### src/rtl/alu_pkg.sv
// Shared definitions for the ALU round-robin arbiter: requester count,
// index width, FSM state encoding and the rotating priority search.
package alu_pkg;

  localparam int NREQ = 8;
  localparam int IDXW = 3;

  typedef enum logic {
    IDLE = 1'b0,
    BUSY = 1'b1
  } state_t;

  // First set request bit scanning ptr, ptr+1, ... with 3-bit wrap.
  // Returns 0 when no bit is set; callers only use it when req != 0.
  function automatic logic [IDXW-1:0] rr_pick(input logic [NREQ-1:0] req,
                                              input logic [IDXW-1:0] ptr);
    logic [IDXW-1:0] idx;
    logic            found;
    rr_pick = '0;
    found   = 1'b0;
    for (int k = 0; k < NREQ; k++) begin
      idx = ptr + IDXW'(k);
      if (!found && req[idx]) begin
        rr_pick = idx;
        found   = 1'b1;
      end
    end
  endfunction

endpackage

### src/rtl/alu_rr_arbiter_decoder3_en.sv
// 3-to-8 one-hot decoder with enable; output is all-zero when disabled.
module decoder3_en
  import alu_pkg::*;
(
  input  logic            en,
  input  logic [IDXW-1:0] idx,
  output logic [NREQ-1:0] dec
);

  // One-hot decode of idx, gated by en.
  always_comb begin
    // NOTE: the default assignment first keeps this purely combinational; without it
    // the branch that skips the write would infer a latch.
    dec = '0;
    if (en) dec[idx] = 1'b1;
  end

endmodule

### src/rtl/alu_rr_arbiter.sv
// Round-robin arbiter sharing the single ALU between 8 requesters.
// A grant is held until the ALU reports completion, the owner withdraws its
// request, or the hold counter reaches HOLD_MAX. The counter restarts at 0 on
// each grant and the forced release happens at the edge that sees
// cnt==HOLD_MAX, so a grant that never completes stays valid for HOLD_MAX+1
// cycles. Every release passes through IDLE, so consecutive grants are always
// separated by at least one idle cycle.
module alu_rr_arbiter
  import alu_pkg::*;
#(
  parameter int HOLD_MAX = 15,
  parameter int CW       = 4
) (
  input  logic            clk,
  input  logic            rst,
  input  logic [NREQ-1:0] req,
  input  logic            alu_done,
  output logic [NREQ-1:0] gnt,
  output logic [IDXW-1:0] gnt_idx,
  output logic            gnt_vld,
  output logic            timeout
);

  localparam logic [CW-1:0] HOLD_LIM = CW'(HOLD_MAX);

  state_t          state, state_nxt;
  logic [IDXW-1:0] ptr;
  logic [CW-1:0]   cnt;
  logic            any_req;
  logic            owner_req;
  logic            hold_hit;
  logic            release_now;
  logic            force_rel;

  assign any_req   = |req;
  assign owner_req = req[gnt_idx];
  assign hold_hit  = (cnt == HOLD_LIM);

  // Release causes; alu_done wins, so it never produces a timeout pulse.
  assign release_now = (state == BUSY) && (alu_done || !owner_req || hold_hit);
  assign force_rel   = (state == BUSY) && !alu_done && owner_req && hold_hit;

  // State register.
  always_ff @(posedge clk) begin
    // NOTE: sequential state uses non-blocking assignments so every register
    // samples pre-edge values regardless of block ordering.
    if (rst) state <= IDLE;
    else     state <= state_nxt;
  end

  // Next-state logic: IDLE -> BUSY on any request, BUSY -> IDLE on release.
  always_comb begin
    state_nxt = state;
    case (state)
      IDLE:    if (any_req)     state_nxt = BUSY;
      BUSY:    if (release_now) state_nxt = IDLE;
      default: state_nxt = IDLE;
    endcase
  end

  // Output logic: a grant is valid exactly while the FSM is BUSY.
  always_comb begin
    gnt_vld = (state == BUSY);
  end

  // Owner index, rotation pointer, hold counter and timeout pulse.
  always_ff @(posedge clk) begin
    if (rst) begin
      ptr     <= '0;
      gnt_idx <= '0;
      cnt     <= '0;
      timeout <= 1'b0;
    end else begin
      timeout <= force_rel;
      case (state)
        IDLE: begin
          if (any_req) begin
            gnt_idx <= rr_pick(req, ptr);
            cnt     <= '0;
          end
        end
        BUSY: begin
          if (release_now)       ptr <= gnt_idx + IDXW'(1);
          else if (!hold_hit)    cnt <= cnt + CW'(1);
        end
        default: ;
      endcase
    end
  end

  // One-hot grant, forced to zero whenever no grant is active.
  decoder3_en u_dec (
    .en  (gnt_vld),
    .idx (gnt_idx),
    .dec (gnt)
  );

endmodule
### config.mk
export PLATFORM = ihp-sg13g2
export DESIGN_NAME = alu_rr_arbiter
export DESIGN_NICKNAME = d
export VERILOG_FILES = /design/src/rtl/alu_pkg.sv /design/src/rtl/alu_rr_arbiter_decoder3_en.sv /design/src/rtl/alu_rr_arbiter.sv
export SDC_FILE = /design/constraint.sdc
export NUM_CORES = 1
export LEC_CHECK = 0
export BUFFER_PORTS_ARGS = -buffer_cell sg13g2_buf_1
export CAP_MARGIN = 20
export CORE_MARGIN = 20
export CORE_UTILIZATION = 60
export CTS_BUF_LIST = sg13g2_buf_4 sg13g2_buf_8 sg13g2_buf_16
export CTS_CLUSTER_DIAMETER = 50
export CTS_CLUSTER_SIZE = 4
export DETAILED_ROUTE_END_ITERATION = 16
export PLACE_DENSITY = 0.94
export SLEW_MARGIN = 0
export SYNTH_ARGS = -nofsm -noshare
export SYNTH_HDL_FRONTEND = slang
export SYNTH_SLANG_ARGS = --single-unit
### constraint.sdc
create_clock -name clk -period 1.8 [get_ports clk]
set_input_delay 0.18 -clock clk [delete_from_list [all_inputs] [get_ports clk]]
set_output_delay 0.18 -clock clk [all_outputs]
set_load 0.02 [all_outputs]
### Word level (Yosys, flattened, before mapping)

Cells that the tools add are included.

* reduce and logical (&&, ||, !) cells: 27
* eq/ne operators: 4
* magnitude comparators: 10
* add/subtract/negate cells: 9
* muxes and demuxes: 64
* bitwise logic cells: 1

Operator list (count)
* 1-bit two-way mux: 40
* 3-bit by 4-bit less-than comparator with 1-bit output (second input constant): 9
* 1-bit binary-select mux with 3-bit select: 9
* 3-bit two-way mux: 8
* 3-bit adder (second input constant): 4
* 1-bit logical AND: 12
* 4-bit two-way mux: 3
* 1-bit logical NOT: 9
* 8-bit two-way mux: 1
* 4-bit case mux with 2 select lines: 1
* 8-bit OR reduction: 1
* 3-bit by 1-bit adder with 3-bit output (second input constant): 2
* 3-bit by 2-bit adder with 3-bit output (second input constant): 2
* 2-bit inequality test (second input constant): 3
* 4-bit by 1-bit adder with 4-bit output (second input constant): 1
* 4-bit == test (second input constant): 1
* 2-bit AND reduction: 2
* 1-bit demux with 3-bit select: 1
* 3-bit by 1-bit greater-or-equal comparator with 1-bit output (second input constant): 1
* 3-bit AND reduction: 1
* 1-bit logical OR: 2
* 1-bit case mux with 2 select lines: 1
* 1-bit NOT: 1

* register bits after elaboration: 12
* bits of input ports: 11
* word-level logic and storage cells: 120
* output and inout port bits: 13

### Longest topological paths before layout

Gate-level depths: netlist of run 1.

* depth after elaboration: 45
* gate-level depth with buffers: 9
* depth with buffers taken out: 7

### Modules after synthesis

Synthesis of run 1 repeated with hierarchy kept, for this count alone.

* cell total of the unflattened synthesis: 202
* area, all modules: 2797.7 um^2

By module, submodules not included
* alu_rr_arbiter: sequential area each 587.9 um^2, area each 2677.9 um^2, cells each 189, instances 1
* decoder3_en: sequential area each 0.0 um^2, area each 119.8 um^2, cells each 13, instances 1

### Worst setup path before layout of run 1

No wires, ideal clock.

* kind: flip-flop to flip-flop
* from: reg ptr[2]
* to: reg gnt_idx[1]
* buffers on the path: 1
* stages on the path, launching flop included: 9
* data arrival time: 1.161 ns
* data required time: 1.662 ns
* setup slack: 0.501 ns
* period minus slack after synthesis: 1.299 ns
* setup time: 0.138 ns
* path through: dfrbpq_1 > buf_16 > mux4_1 > and2_2 > or4_1 > inv_2 > and4_1 > o21ai_1 > a221oi_1

* word-level cells in the longest chain between the ends: 45
* elaborated cells on any way between the ends: 73
* those cells by class: add/sub (7); mux (52); reduce/logical (14)

RTL lines
* from (decl): RTL line alu_rr_arbiter.sv:27 `logic [IDXW-1:0] ptr;`
* from (signal assigned): RTL line alu_rr_arbiter.sv:83 `if (release_now) ptr <= gnt_idx + IDXW'(1);`
* 1-bit binary-select mux with 3-bit select: RTL line alu_pkg.sv:23 `if (!found && req[idx]) begin`
* 1-bit two-way mux (not written as such): RTL line alu_pkg.sv:23
* 1-bit two-way mux: RTL line alu_pkg.sv:23
* 1-bit two-way mux: RTL line alu_rr_arbiter.sv:77 `if (any_req) begin`
* 1-bit two-way mux: RTL line alu_rr_arbiter.sv:75 `case (state)`
* 1-bit two-way mux: RTL line alu_rr_arbiter.sv:68 `if (rst) begin`
* 1-bit logical NOT: RTL line alu_pkg.sv:23
* 1-bit logical AND: RTL line alu_pkg.sv:23
* [29 not listed]
* 1-bit logical AND: RTL line alu_pkg.sv:23
* 1-bit two-way mux: RTL line alu_pkg.sv:23
* 1-bit two-way mux: RTL line alu_rr_arbiter.sv:77
* 1-bit two-way mux: RTL line alu_rr_arbiter.sv:75
* 1-bit two-way mux: RTL line alu_rr_arbiter.sv:68
* 1-bit logical NOT: RTL line alu_pkg.sv:23
* 1-bit logical AND: RTL line alu_pkg.sv:23
* 3-bit two-way mux *: RTL line alu_pkg.sv:23
* to (signal assigned): RTL line alu_rr_arbiter.sv:78 `gnt_idx <= rr_pick(req, ptr);`
* to (decl): RTL line alu_rr_arbiter.sv:19 `output logic [IDXW-1:0] gnt_idx,`

Mark *: on every way between the ends. The rest lies on a longest branch, timed or not. The select of a mux whose other input is x is not followed.
A chain may end at the register's enable or synchronous reset.

### Final worst setup path of run 1

Same ends and word-level chain as after synthesis.

==> results of run 1 <==
[power by group through the flow]
stage | logic (mW) | registers, mW | clock network, mW
2_1_floorplan | 0.331 | 0.407 | 0
3_3_place_gp | 0.360 | 0.412 | 0
3_5_place_dp | 0.371 | 0.414 | 0
4_1_cts | 0.373 | 0.409 | 0.121
5_1_grt | 0.410 | 0.412 | 0.127
6_report | 0.378 | 0.409 | 0.119
[per-layer routing]
| layer | track usage | routed length (um) | up-vias | part of all wire |
|---|---|---|---|---|
| Metal4 | 0 | 567 | 0 | 0.094 |
| Metal5 | 0 | 0 | - | 0 |
| Metal2 | 0.2017 | 3137 | 737 | 0.52 |
| Metal1 | - | - | 814 | - |
| Metal3 | 0.09141 | 2301 | 102 | 0.38 |
[final timing paths]
| kind | from | end | slack (ps) |
|---|---|---|---|
| max | ptr[2] | gnt_idx[1] | 150 |
| min | rst | cnt[0] | 220 |
| max reg2reg | ptr[2] | gnt_idx[1] | 150 |
| min reg2reg | cnt[3] | cnt[3] | 310 |
[critical path: cells and delay by family, from the launching register on]
kind	cells	cell delay, ps
simple gates	4	510
buf+inv	1	230
compound gates	2	240
flops	1	350
mux	1	170
[cell usage in the layout (no fill, tap or decap), drive strengths merged]
master	count
buf	50
nor2	25
mux4	17
nand2	15
a21oi	14
dfrbpq	12
tiehi	12
nand3	11
nor2b	9
o21ai	8
nor3	7
and2	7
inv	7
mux2	6
a221oi	5
nor4	5
a21o	4
a22oi	4
nand2b	3
nand4	3
nand3b	3
or2	3
xnor2	2
and3	1
or4	1
or3	1
and4	1
xor2	1
[area by class of cell]
type | instances | share of cell area
Timing Repair Buffer | 47 | 0.1092
Sequential cell | 12 | 0.1873
Inverter | 7 | 0.01503
Tie cell | 12 | 0.02775
Multi-Input combinational cell | 156 | 0.6468
Clock buffer | 3 | 0.01387
[sequential cells by signal, summed over array words and instances (netlist names)]
name and count:
cnt 4, gnt_idx 3, gnt_vld 1, ptr 3, timeout 1
[logic make-up (layout without fill, tap and decap cells)]
logic type                count (synthesis)  in the layout  share of synthesized area
DFF                                      12             12                     0.1943
buffers and inverters                    25             57                     0.1325
muxes                                    23             23                     0.2506
and+or+nand+nor                          95             95                     0.2830
AOI/OAI and AO/OA                        35             35                     0.1229
xor gates and xnor gates                  3              3                    0.01439
other                                     1             12                   0.002398
[metrics by stage]
stage | instances | area, sq um | utilization | hold WS (ps) | worst slack, ps
floorplan | 205 | 3106 | - | 237.8 | 500.9
global placement | 234 | 3095 | 0.6447 | 297.6 | 296.2
detailed placement | 234 | 3095 | 0.6447 | 299.7 | 198.0
CTS | 237 | 3139 | 0.6538 | 218.6 | 173.3
global route | 237 | 3139 | 0.6538 | 241.7 | 7.694
finish | 237 | 3139 | 0.6538 | 222.1 | 146.9
==> results.cfg, run 1 <==
[worst_setup_path]
crit_required_ps = 1820
ff2ff_path_depth = 8
cp_max_fo = 7
crit_top_cell = a221oi_1
cp.arrival_ps = 1680
cpPeakStageDelay_ps = 350
criticalPathCategory = reg -> reg
end_kind = flop
start_kind = flop
critPathSlowestCell = dfrbpq_1
cp_cell_sequence = buf_1 -> mux4_1 -> and2_1 -> nor4_2 -> nand4_1 -> nand2_1 -> a221oi_1 -> a221oi_1

[drt]
drt_first_pass_iters = 4
ant_nets = 0
drc = 0
vias = 1653
first_iter_violations = 141
totalWireLength_um = 6005
viasPerCell = 6.975
wl_per_cell_um = 25.34

[die]
die_h_um = 111.0
tap-cell-count = 0
rows = 18
core_sq_mm = 0.004801
io_pins = 24
initial_core_util = 0.6304
die_area_sq_mm = 0.01233
die_w_um = 111.0

[outcome]
outcome = finished clean

[cts]
cts_resized = 0
cts_made_buffers = 3
ctsHoldBuffers = 0
cts_max_path_buffers = 2
numClockSinks = 12
root_buffer = buf_4
cts_tree = built
clock_latency_ps = 170
path_clk_slew_ps = 50
postCtsSetupBuffers = 0
htreeDepth = 1

[sta]
worstMarginPinSlew_ps = 271.2
drv_fanout = 0
setup_viol = 0
finClkSkew_ps = 6.216
maxSlewViolCount = 0
max_freq_mhz = 604.9
min_period_ps = 1653
relSlewSlack = 0.8918
finalCritPeriodShare = 0.9184
rsz0062_at_grt = false
setup_tns_ps = 0
hold_viol_final = 0

[global_route]
grt_usage = 0.06949
overflow = 0
grt_pass1_vias = 1591
antenna_found_initial = 0
grt_max_degree = 9
grt_pass1_wl_um = 9936

[power]
p_sw_uw = 282.2
ir_drop_uv = 2251
power_density_mw_per_mm2 = 288.7
swShare = 0.3114
power.total_uw = 906.3
clkPwrFrac = 0.131
pwr-share-seq = 0.451
pwr-share-comb = 0.417
power.internal_uw = 623.9
leakage_nw = 118.1

[synth]
syn_avg_cell_area_sq_um = 15.60
yosysMostFrequentCell = nor2_1
synth_ff_type = dfrbpq_1
synth_top_area_cell = mux4_1
syn_area_sq_mm = 0.003026
syn_inst = 194
ys_seq_elements = 12
synth_common_cells = nor2_1 (25), mux4_1 (17), nand2_1 (15)
synth_top_area_share = 0.2140
synth_area_leaders = mux4_1 (21%), dfrbpq_1 (19%), buf_8 (6.2%), nor2_1 (6.0%), a21oi_1 (3.9%)
yosysUniqueCellTypes = 38
yosys_warnings = 1
seq_area_frac_synth = 0.1943

[placed_design]
dp_hpwl_um = 4984
gp_congestion = 0.4935
place.port_buffers = 23

[finish]
area_growth_pct = 3.717
layout-drive-gt1-share = 0.05063
multiInputGateArea_sq_mm = 0.002030
nets = 250
antenna_cells = 0
fillers = 242
seq_area_sq_um = 587.9

[run]
maxCapViolCount = 0

[min_path]
whs_path_depth = 2
hold_path_class = in -> reg
Power figures use the tool's default switching activity.
==> run 2, diff against run 1 <==
--- a/config.mk
+++ b/config.mk
@@ -13,7 +13,7 @@
 export CTS_CLUSTER_DIAMETER = 50
 export CTS_CLUSTER_SIZE = 4
 export DETAILED_ROUTE_END_ITERATION = 16
-export PLACE_DENSITY = 0.94
+export PLACE_DENSITY = 0.92
 export SLEW_MARGIN = 0
 export SYNTH_ARGS = -nofsm -noshare
 export SYNTH_HDL_FRONTEND = slang
==> run 2 against run 1 <==
Die area unchanged. Highest routed layer unchanged. Hold slack gained 2.1 ps. Wire length down 0.38%. Clock power rose by 3%. Non-clock buffer count is the same. Utilization grew 0.11 points. First-iteration DRC count is 0.71% lower. Final cell count unchanged. Via count down 2.7%. Total power grew 0.51%. Largest power group unchanged. Sequential power barely moved. Combinational power about the same.
==> results.cfg, run 2 (synthesis gave the netlist of run 1 again) <==
[sta]
finClkSkew_ps = 1.375
relSlewSlack = 0.8936
setup_viol = 0
rsz0062_at_grt = false
setup_slack_ps = 209.6
maxSlewViolCount = 0
drv_fanout = 0
hold_viol_final = 0
max_freq_mhz = 628.8
worstMarginPinSlew_ps = 266.8
finalCritPeriodShare = 0.8836
setup_tns_ps = 0
min_period_ps = 1590

[cts]
root_buffer = buf_4
cts_max_path_buffers = 2
ctsHoldBuffers = 0
postCtsSetupBuffers = 0
htreeDepth = 1
cts_tree = built
clock_latency_ps = 170
cts_resized = 0
numClockSinks = 12
path_clk_slew_ps = 50
cts_made_buffers = 3

[placed_design]
place.port_buffers = 23
gp_congestion = 0.4893
preCtsSetupSlack_ps = 252.3
dp_hpwl_um = 4873

[global_route]
overflow = 0
grt_pass1_wl_um = 9604
antenna_found_initial = 0
grt_pass1_vias = 1534
grt_usage = 0.06773
grt_max_degree = 9

[power]
power_density_mw_per_mm2 = 289.7
swShare = 0.3133
pwr-share-seq = 0.449
leakage_nw = 119.5
p_sw_uw = 285.4
clkPwrFrac = 0.135
ir_drop_uv = 2246
power.internal_uw = 625.4
pwr-share-comb = 0.416

[drt]
first_iter_violations = 140
drt_first_pass_iters = 4
totalWireLength_um = 5982
drc = 0
ant_nets = 0
vias = 1609
viasPerCell = 6.789
wl_per_cell_um = 25.24

[worst_setup_path]
reg2reg_slack_ps = 210
crit_required_ps = 1840
start_kind = flop
criticalPathCategory = reg -> reg
cp_cell_sequence = buf_1 -> mux4_1 -> and2_1 -> nor4_2 -> nand4_1 -> nand3_1 -> a21oi_1 -> nor4_2
cp_max_fo = 7
cp.arrival_ps = 1630
ff2ff_path_depth = 8
end_kind = flop
crit_top_cell = nor4_2
cpPeakStageDelay_ps = 350
critPathSlowestCell = dfrbpq_1

[die]
rows = 18
io_pins = 24
tap-cell-count = 0
core_sq_mm = 0.004801
die_h_um = 111.0
initial_core_util = 0.6304
die_w_um = 111.0
die_area_sq_mm = 0.01233

[min_path]
hold_path_class = in -> reg
whs_path_depth = 2

[finish]
nets = 250
largest_reg_flops = 4
regMostFlops = cnt
final_common_cell = buf_1
fillers = 243
layout_common_cells = buf_1 (43), nor2_1 (25), mux4_1 (17)
seq_area_sq_um = 587.9
antenna_cells = 0
multiInputGateArea_sq_mm = 0.002030
reg_top3 = cnt x4, gnt_idx x3, ptr x3
layout-drive-gt1-share = 0.06329
area_growth_pct = 3.897

[outcome]
outcome = finished clean

[run]
maxCapViolCount = 0
run 2: worst max-delay path, delay by kind of cell (launching register included):
family                 cells  cell delay, ps
buffers and inverters      1             220
AOI/OAI and AO/OA          1              90
muxes                      1             170
DFF                        1             350
and+or+nand+nor            5             630
run 2: per-stage QoR:
step           instances  power (mW)  hold WS (ps)  instance area, sq um  utilization
6_report             237      0.9109         224.1                  3144       0.6550
5_1_grt              237      0.9621         217.3                  3144       0.6550
4_1_cts              237      0.9127         200.7                  3144       0.6550
3_5_place_dp         234      0.7855         315.5                  3101       0.6459
3_3_place_gp         234      0.7746         301.0                  3101       0.6459
2_1_floorplan        205      0.7380         237.8                  3106            -
run 2: layout make-up:
| class | count | area share |
|---|---|---|
| Timing Repair Buffer | 47 | 0.1108 |
| Inverter | 7 | 0.01500 |
| Clock buffer | 3 | 0.01385 |
| Sequential cell | 12 | 0.1870 |
| Tie cell | 12 | 0.02770 |
| Multi-Input combinational cell | 156 | 0.6457 |
run 2: power by group through the flow:
stage / clock network, mW / registers (mW) / logic (mW)
finish: 0.123 / 0.409 / 0.378
global route: 0.142 / 0.411 / 0.409
CTS: 0.131 / 0.409 / 0.373
detailed placement: 0 / 0.414 / 0.371
global placement: 0 / 0.414 / 0.361
floorplan: 0 / 0.407 / 0.331
run 2: path summary, 6_finish.rpt:
path                                    to    from
worst min-delay path                cnt[0]     rst
worst min register to register      cnt[3]  cnt[3]
worst max register to register  gnt_idx[0]  ptr[2]
worst max-delay path            gnt_idx[0]  ptr[2]
run 2: routing by layer:
layer   routed length, um  GRT usage  vias to the layer above
Metal1                  -          -                      814
Metal2               3239     0.1914                      714
Metal3               2326    0.09287                       81
Metal4                416          0                        0
Metal5                  0          0                        -
==> run 3, diff against run 2 <==
--- a/config.mk
+++ b/config.mk
@@ -7,9 +7,9 @@
 export LEC_CHECK = 0
 export BUFFER_PORTS_ARGS = -buffer_cell sg13g2_buf_1
 export CAP_MARGIN = 20
-export CORE_MARGIN = 20
+export CORE_MARGIN = 25
 export CORE_UTILIZATION = 60
-export CTS_BUF_LIST = sg13g2_buf_4 sg13g2_buf_8 sg13g2_buf_16
+export CTS_BUF_LIST = sg13g2_buf_8
 export CTS_CLUSTER_DIAMETER = 50
 export CTS_CLUSTER_SIZE = 4
 export DETAILED_ROUTE_END_ITERATION = 16
==> run 3 against run 2 <==
Hold slack improved by 57 ps. Non-clock buffer count is 1 lower. Die area increased by 19%. Register-to-register slack got worse by 30 ps. First-iteration DRC count shrank 14%. Worst setup slack worse by 32 ps. Sequential power hardly changed.
==> results.cfg, run 3 (synthesis gave the netlist of run 1 again) <==
[global_route]
overflow = 0
grt_max_degree = 9
antenna_found_initial = 0
grt_usage = 0.05785
grt_pass1_vias = 1629
grt_pass1_wl_um = 9813

[sta]
finalCritPeriodShare = 0.9015
worstMarginPinSlew_ps = 301.2
max_freq_mhz = 616.2
finClkSkew_ps = 3.428
setup_viol = 0
rsz0062_at_grt = false
setup_tns_ps = 0
min_period_ps = 1623
hold_viol_final = 0
setup_slack_ps = 177.2
drv_fanout = 0
maxSlewViolCount = 0
relSlewSlack = 0.8799

[drt]
ant_nets = 0
vias = 1620
drt_first_pass_iters = 4
viasPerCell = 6.864
wl_per_cell_um = 25.19
totalWireLength_um = 5945
drc = 0
first_iter_violations = 120

[die]
initial_core_util = 0.6304
die_h_um = 121.0
io_pins = 24
die_area_sq_mm = 0.01465
rows = 18
core_sq_mm = 0.004801
tap-cell-count = 0
die_w_um = 121.0

[finish]
layout-drive-gt1-share = 0.05932
final_common_cell = buf_1
antenna_cells = 0
nets = 249
regMostFlops = cnt
area_growth_pct = 4.496
largest_reg_flops = 4
reg_top3 = cnt x4, gnt_idx x3, ptr x3
fillers = 238
layout_common_cells = buf_1 (43), nor2_1 (25), mux4_1 (17)

[worst_setup_path]
criticalPathCategory = reg -> reg
cp.arrival_ps = 1610
start_kind = flop
end_kind = flop
cp_max_fo = 8
crit_required_ps = 1790
crit_start = ptr[2]
r2r_start = ptr[2]

[cts]
path_clk_slew_ps = 30
postCtsSetupBuffers = 0
htreeDepth = 1
root_buffer = buf_8
cts_made_buffers = 3
cts_resized = 0
clock_latency_ps = 130
numClockSinks = 12
cts_max_path_buffers = 2
ctsHoldBuffers = 0
cts_tree = built

[min_path]
hold_path_class = in -> reg
min-delay-start = rst

[outcome]
outcome = finished clean

[run]
maxCapViolCount = 0

[placed_design]
dp_hpwl_um = 4852
preCtsSetupSlack_ps = 213.0
gp_congestion = 0.4759
place.port_buffers = 23

[power]
ir_drop_uv = 1878
power_density_mw_per_mm2 = 307.8
leakage_nw = 120.0
[run 3: cell types whose count changed in the layout (fill, tap and decap cells not counted), sizes merged]
cell / delta
buf: -1
[run 3: critical path: stages (launching register included)]
cell and delay [ps]:
dfrbpq_1 370, buf_1 230, mux4_1 170, and2_1 100
nor4_2 160, nand4_1 170, nand2_1 80, a221oi_1 90
a221oi_1 120
[run 3: where the power goes]
part           internal, mW  switching (mW)
clock                 0.123          0.0654
sequential            0.386          0.0226
combinational         0.179           0.198
total                 0.687           0.286
[run 3: final cells by class]
cell class,instances,area (sq um),share of cell area
Sequential cell,12,587.9,0.1859
Inverter,7,47.17,0.01492
Tie cell,12,87.09,0.02754
Timing Repair Buffer,46,339.3,0.1073
Multi-Input combinational cell,156,2030,0.6420
Clock buffer,3,70.76,0.02238
[run 3: layer usage]
metal,vias to the layer above,track usage,share of wire,wire length (um)
Metal1,809,-,-,-
Metal2,742,0.1528,0.55,3271
Metal3,69,0.08440,0.40,2381
Metal4,0,0.002628,0.049,292
Metal5,-,0,0,0
[run 3: stage by stage]
step	cells	cell area [sq um]	hold WS, ps	utilization	power, mW
CTS	236	3163	271.3	0.6587	0.9718
detailed placement	233	3092	308.6	0.6440	0.7826
global placement	233	3092	301.5	0.6440	0.7749
finish	236	3163	281.0	0.6587	0.9735
global route	236	3163	281.6	0.6587	1.022
floorplan	205	3106	237.8	-	0.7380
[run 3: path summary, 6_finish.rpt]
kind | endpoint | slack [ps] | depth (start not counted)
min | cnt[1] | 280 | 2
min reg2reg | cnt[3] | 320 | 2
max | gnt_idx[1] | 180 | 8
max reg2reg | gnt_idx[1] | 180 | 8
